<file path="config.mk">
export PLATFORM = ihp-sg13g2
export DESIGN_NAME = proc_status
export DESIGN_NICKNAME = d
export VERILOG_FILES = /design/src/rtl/proc_status_pkg.sv /design/src/rtl/proc_status.sv
export SDC_FILE = /design/constraint.sdc
export NUM_CORES = 1
export LEC_CHECK = 0
export ABC_AREA = 1
export BUFFER_PORTS_ARGS = -buffer_cell sg13g2_buf_2
export CELL_PAD_IN_SITES_DETAIL_PLACEMENT = 1
export CELL_PAD_IN_SITES_GLOBAL_PLACEMENT = 1
export CORE_AREA = 24 24 87 90
export DETAILED_ROUTE_END_ITERATION = 7
export DIE_AREA = 0 0 111 114
export PLACE_DENSITY = 0.71
export SKIP_CTS_REPAIR_TIMING = 1
export SLEW_MARGIN = 5
export SYNTH_ARGS = -nofsm -noshare
export SYNTH_HDL_FRONTEND = slang
export SYNTH_SLANG_ARGS = --single-unit
</file>
<file path="constraint.sdc">
create_clock -name clk -period 1.9 [get_ports clk]
set_clock_uncertainty 0.15 [all_clocks]
set_input_delay 0.475 -clock clk [delete_from_list [all_inputs] [get_ports clk]]
set_output_delay 0.475 -clock clk [all_outputs]
set_load 0.02 [all_outputs]
</file>
<file path="src/rtl/proc_status_pkg.sv">
// Shared encodings for the 6502 status register: flag-update selects,
// P bit positions and the reset image.
package proc_status_pkg;

  typedef enum logic [3:0] {
    FS_HOLD = 4'h0,
    FS_NZ   = 4'h1,
    FS_NZC  = 4'h2,
    FS_NZCV = 4'h3,
    FS_BIT  = 4'h4,
    FS_SEC  = 4'h5,
    FS_CLC  = 4'h6,
    FS_SEI  = 4'h7,
    FS_CLI  = 4'h8,
    FS_SED  = 4'h9,
    FS_CLD  = 4'hA,
    FS_CLV  = 4'hB,
    FS_PULL = 4'hC,
    FS_INTR = 4'hD
  } flag_sel_e;

  localparam int P_N = 7;
  localparam int P_V = 6;
  localparam int P_U = 5;
  localparam int P_B = 4;
  localparam int P_D = 3;
  localparam int P_I = 2;
  localparam int P_Z = 1;
  localparam int P_C = 0;

  localparam logic [7:0] P_RESET = 8'h24;

  typedef struct packed {
    logic n;
    logic v;
    logic d;
    logic i;
    logic z;
    logic c;
  } flags_t;

  localparam flags_t FLAGS_RESET = '{n: 1'b0, v: 1'b0, d: 1'b0, i: 1'b1, z: 1'b0, c: 1'b0};

endpackage

</file>
<file path="src/rtl/proc_status.sv">
// 6502 processor status register (P) fed by the ALU, flag instructions, pulls and
// interrupt entry. Build option: DECIMAL_MODE_EN enables D's effect on the ALU path.
module proc_status
  import proc_status_pkg::*;
(
  input  logic       clk,
  input  logic       reset,
  input  logic       ce,
  input  logic [3:0] flag_sel,
  input  logic [7:0] alu_Y,
  input  logic       alu_carry_out,
  input  logic       alu_overflow,
  input  logic [7:0] bit_mem,
  input  logic [7:0] db_in,
  input  logic       brk_push,
  output logic [7:0] p_out,
  output logic       carry_flag,
  output logic       decimal_flag,
  output logic       irq_mask
);

  flags_t flags;
  flags_t flags_nxt;
  logic   irq_mask_q;
  logic   alu_zero;
  logic   unused_db;

  assign alu_zero  = (alu_Y == 8'h00);
  // B and the constant bit are never stored, so the pulled copies are dropped.
  assign unused_db = ^db_in[P_U:P_B];

  always_comb begin
    // NOTE: defaulting to the current flags first keeps every path assigned,
    // so no latch is inferred and unlisted selects naturally hold.
    flags_nxt = flags;
    case (flag_sel)
      FS_NZ: begin
        flags_nxt.n = alu_Y[7];
        flags_nxt.z = alu_zero;
      end
      FS_NZC: begin
        flags_nxt.n = alu_Y[7];
        flags_nxt.z = alu_zero;
        flags_nxt.c = alu_carry_out;
      end
      FS_NZCV: begin
        flags_nxt.n = alu_Y[7];
        flags_nxt.z = alu_zero;
        flags_nxt.c = alu_carry_out;
        flags_nxt.v = alu_overflow;
      end
      FS_BIT: begin
        flags_nxt.n = bit_mem[7];
        flags_nxt.v = bit_mem[6];
        flags_nxt.z = alu_zero;
      end
      FS_SEC:  flags_nxt.c = 1'b1;
      FS_CLC:  flags_nxt.c = 1'b0;
      FS_SEI:  flags_nxt.i = 1'b1;
      FS_CLI:  flags_nxt.i = 1'b0;
      FS_SED:  flags_nxt.d = 1'b1;
      FS_CLD:  flags_nxt.d = 1'b0;
      FS_CLV:  flags_nxt.v = 1'b0;
      FS_PULL: begin
        flags_nxt.n = db_in[P_N];
        flags_nxt.v = db_in[P_V];
        flags_nxt.d = db_in[P_D];
        flags_nxt.i = db_in[P_I];
        flags_nxt.z = db_in[P_Z];
        flags_nxt.c = db_in[P_C];
      end
      FS_INTR: flags_nxt.i = 1'b1;
      default: ;
    endcase
  end

  // irq_mask samples the pre-edge I, giving polling its one-cycle delay.
  always_ff @(posedge clk) begin
    // NOTE: non-blocking assignments let irq_mask_q read the old flags.i on the same edge.
    if (reset) begin
      flags      <= FLAGS_RESET;
      irq_mask_q <= 1'b1;
    end else if (ce) begin
      flags      <= flags_nxt;
      irq_mask_q <= flags.i;
    end
  end

  assign p_out      = {flags.n, flags.v, 1'b1, brk_push, flags.d, flags.i, flags.z, flags.c};
  assign carry_flag = flags.c;
  assign irq_mask   = irq_mask_q;

`ifdef DECIMAL_MODE_EN
  assign decimal_flag = flags.d;
`else
  // D stays architecturally visible in p_out; only its ALU effect is suppressed.
  assign decimal_flag = 1'b0;
`endif

endmodule

</file>
After elaboration in Yosys (flattened, before gate mapping)
Cells that the tools add are included.
- divide/modulo/power cells: 0
- equal/unequal tests: 13
- bitwise operators: 0
- add/subtract/negate cells: 0
- shifts and indexed selects: 0
- mux-type cells: 6
- reduce and logical (&&, ||, !) cells: 17
- $lt $le $gt $ge: 0
- multiply operators: 0
- operators by type and width (cell ; count):
    4-bit == test, second input constant ; 6
    4-bit by 3-bit == test with 1-bit output, second input constant ; 4
    2-bit AND reduction ; 6
    1-bit case mux with 3 select lines ; 3
    3-bit nonzero test ; 3
    4-bit by 2-bit == test with 1-bit output, second input constant ; 2
    8-bit zero test ; 1
    1-bit case mux with 4 select lines ; 2
    4-bit nonzero test ; 2
    4-bit by 1-bit == test with 1-bit output, second input constant ; 1
    2-bit OR reduction ; 2
    4-bit OR reduction ; 1
    3-bit OR reduction ; 1
    1-bit case mux with 2 select lines ; 1
    2-bit nonzero test ; 1
- logic and storage cells: 43
- memories kept: 0
- register bits after elaboration: 7
- bits in writable memories: 0
- output and inout port bits: 11
- ROM bits: 0
- latch bits: 0
- input bits: 34

Longest topological paths before layout
- depth after elaboration: 4
- gate-level depth with buffers: 8
- depth with buffers taken out: 8

Worst setup path before layout
No wires, ideal clock.
- path kind: input to output
- start point: in brk_push
- end point: out p_out[4]
- cell stages on the path: 1
- arrival: 0.572 ns
- path slack: 0.703 ns
- buffers on the path: 1
- path through: buf_1
- RTL lines (item ; RTL line ; source):
    from (decl) ; proc_status.sv:15 ; input logic brk_push,
    to (decl) ; proc_status.sv:16 ; output logic [7:0] p_out,
No word-level cell between the ends.

Worst setup path in the final report
- start point: in flag_sel[1]
- end point: reg flags, in the netlist carry_flag
- cells in the longest elaborated chain, start to end: 4
- elaborated cells on any way between the ends: 9
- RTL lines (item ; RTL line ; source):
    from (decl) ; proc_status.sv:9 ; input logic [3:0] flag_sel,
    4-bit by 2-bit == test with 1-bit output ; proc_status.sv:36 ; case (flag_sel)
    2-bit OR reduction (no source line) ; n/a ;
    4-bit nonzero test (no source line) ; n/a ;
    2-bit AND reduction (no source line) ; n/a ;
    to (signal assigned) ; proc_status.sv:84 ; flags <= flags_nxt;
    to (decl) ; proc_status.sv:22 ; flags_t flags;
Parallel ways exist; a longest one is shown, timed or not.
A chain may end at the register's enable or synchronous reset.

==> impl_metrics.ini <==
[route]
final_antenna_net_count = 0
drc = 0
drtPass1Iterations = 2
vias = 622
wl_per_cell_um = 22.9
drt_iter0_drc = 28
vias_per_cell = 4.82
postRouteWirelength_um = 2960

[critical_path]
r2r_end = carry_flag
cpMostUsedCell = nand2_2
max_stage_delay_ns = 0.20
timing.rr.start = carry_flag
rrSetupSlack_ns = 1.27
crit_path_max_fanout = 8
critical_path.cell_chain = buf_2 > nor2_2 > nand3_1 > nand3_1 > nand2_2 > nand2_2 > nand2_2 > nor2_1
ff2ff_path_depth = 4
critical_path_class = in -> reg
arrival_ns = 1.17
cp-end-kind = register
crit_slowest_cell = nand3_1
crit_path_start_kind = input port
cp.required_ns = 1.78

[clocking]
cts_buffer_depth = 2
cts-root-buf = buf_2
numCtsBuffers = 3
cts_tree = done
clk_latency_ns = 0.15
cts_num_sinks = 7
ctsHtreeMaxLevel = 1
clk_pin_slew_ns = 0.04

[timing]
fin_crit_sh_pct = 68.0
relSlewSlack_pct = 92.2
fin_crit_ns = 1.29
rsz0062_at_grt = false
setup_violations = 0
drv_slew = 0
tns_ns = 0
drv_fanout = 0
tightest_slew_ns = 0.195
hold_viol = 0
fmax_ghz = 0.774

[power]
p_int_mw = 0.270
p_seq_share_pct = 59.7
power_frac_clock_pct = 18.8
switching_power_mw = 0.0783
p_comb_share_pct = 21.5
finalPower_mw = 0.348
irDropWorstVdd_v = 0.00301
netSwitchingFraction_pct = 22.5
power_density_nw_per_um2 = 250
p_leak_nw = 142

[run_status]
status = complete, no violations

[finish]
diodes = 0
area_delta_synth_final_pct = 33.0
layout_common_cells = buf_2 (35), inv_1 (11), nand3_1 (10), nand2_1 (10), o21ai_1 (9)
final_common_cell = buf_2
nNetsFinal = 164
drive_gt1_share_pct = 36.4

[global_route]
antenna_found_initial = 0
grtUsageTotal_pct = 3.42
grt_pass1_wl_um = 4620
grt_max_degree = 9
grt.overflow.total = 0
grt_pass1_vias = 712

[hold_path]
hold_class = reg -> reg
min_from = irq_mask
holdPathEnd = irq_mask
whs_path_depth = 2

[yosys]
avgSynthCellArea_sq_um = 11.6
yosysSeqAreaShare_pct = 32.8
synth.yosys.warnings = 1
ys.flop_type = dfrbpq_1
synthDistinctLibCells = 20
syn_inst = 90
netlist_area_sq_um = 1050
ys_seq_elements = 7

[floorplanning]
core_area_sq_um = 3800
die_height_um = 114
die_w_um = 111
start_util_pct = 27.5
tap_cells = 0
io_pins = 45
design.die.area_sq_um = 12700
row_count = 16

[job]
cap_violations = 0

[place]
portBuffers = 32
hpwl_um = 2580
place_congestion = 0.538
==> logic make-up after synthesis <==
kind of cell    after synthesis  share of synthesized area (%)
buf+inv                      17                           10.1
compound gates               17                           15.3
other cells                   2                           1.39
flops                         7                           32.8
xor+xnor                      1                           1.39
simple gates                 46                           39.1
==> cells in the mapped netlist, types with 2 or more instances <==
library cell	n	area (sq um)
nor3_1	2	18.1
nor2_2	2	21.8
a21oi_1	7	63.5
dfrbpq_1	7	343
nand2_1	10	72.6
nor4_1	2	21.8
nor2b_1	5	45.4
o21ai_1	9	81.6
nand2_2	5	54.4
inv_1	10	54.4
nand3_1	10	90.7
nor2_1	8	58.1
inv_2	3	21.8
buf_1	4	29.0
==> flip-flops by register name, indices dropped and copies added, names as in the netlist <==
register / cells
carry_flag: 1
irq_mask: 1
p_out: 5
==> how the worst max path moves through the flow <==
stage	start	endpoint	slack, ns	cells past startpoint
floorplan	brk_push	p_out[4]	0.70	1
global placement	flag_sel[1]	p_out[1]	0.47	8
detailed placement	flag_sel[1]	carry_flag	0.44	8
CTS	flag_sel[1]	carry_flag	0.59	8
global route	flag_sel[1]	carry_flag	0.49	8
finish	flag_sel[1]	carry_flag	0.61	8
==> worst max-delay path: cells and delay by family <==
kind,cells,cell delay [ns]
and+or+nand+nor,7,0.60
buffers and inverters,1,0.10
==> layout make-up <==
| class | instances | area, sq um |
|---|---|---|
| multi-input combinational | 64 | 582 |
| clock buffer | 3 | 27.2 |
| clock inverter | 1 | 5.44 |
| fill | 313 | 2410 |
| inverter | 13 | 76.2 |
| timing repair buffer | 32 | 290 |
| tie | 9 | 65.3 |
| sequential | 7 | 343 |
==> routing by layer <==
layer / track usage (%) / wire length (um) / vias to the layer above / part of all wire (%)
Metal5: 0 / 0 / - / 0
Metal4: 0 / 0 / 0 / 0
Metal3: 6.17 / 1490 / 0 / 50
Metal2: 7.67 / 1470 / 256 / 50
Metal1: - / - / 366 / -
==> power groups by stage <==
stage | Clock, mW | Combinational [mW] | Sequential, mW
3_5_place_dp | 0 | 0.0749 | 0.211
4_1_cts | 0.0690 | 0.0756 | 0.208
3_3_place_gp | 0 | 0.0731 | 0.210
2_1_floorplan | 0 | 0.0368 | 0.215
5_1_grt | 0.0753 | 0.0840 | 0.208
6_report | 0.0654 | 0.0750 | 0.208
==> per-stage QoR <==
step / area [sq um] / hold slack [ns] / worst slack [ns] / instances / utilization [%]
after global routing: 1390 / 0.188 / 0.491 / 129 / 36.5
after floorplan: 1100 / 0.185 / 0.703 / 97 / -
after CTS: 1390 / 0.168 / 0.594 / 129 / 36.5
after global placement: 1360 / 0.141 / 0.466 / 125 / 35.7
after detailed placement: 1360 / 0.139 / 0.435 / 125 / 35.7
final: 1390 / 0.164 / 0.608 / 129 / 36.5
(Power assumes the default switching activity.)
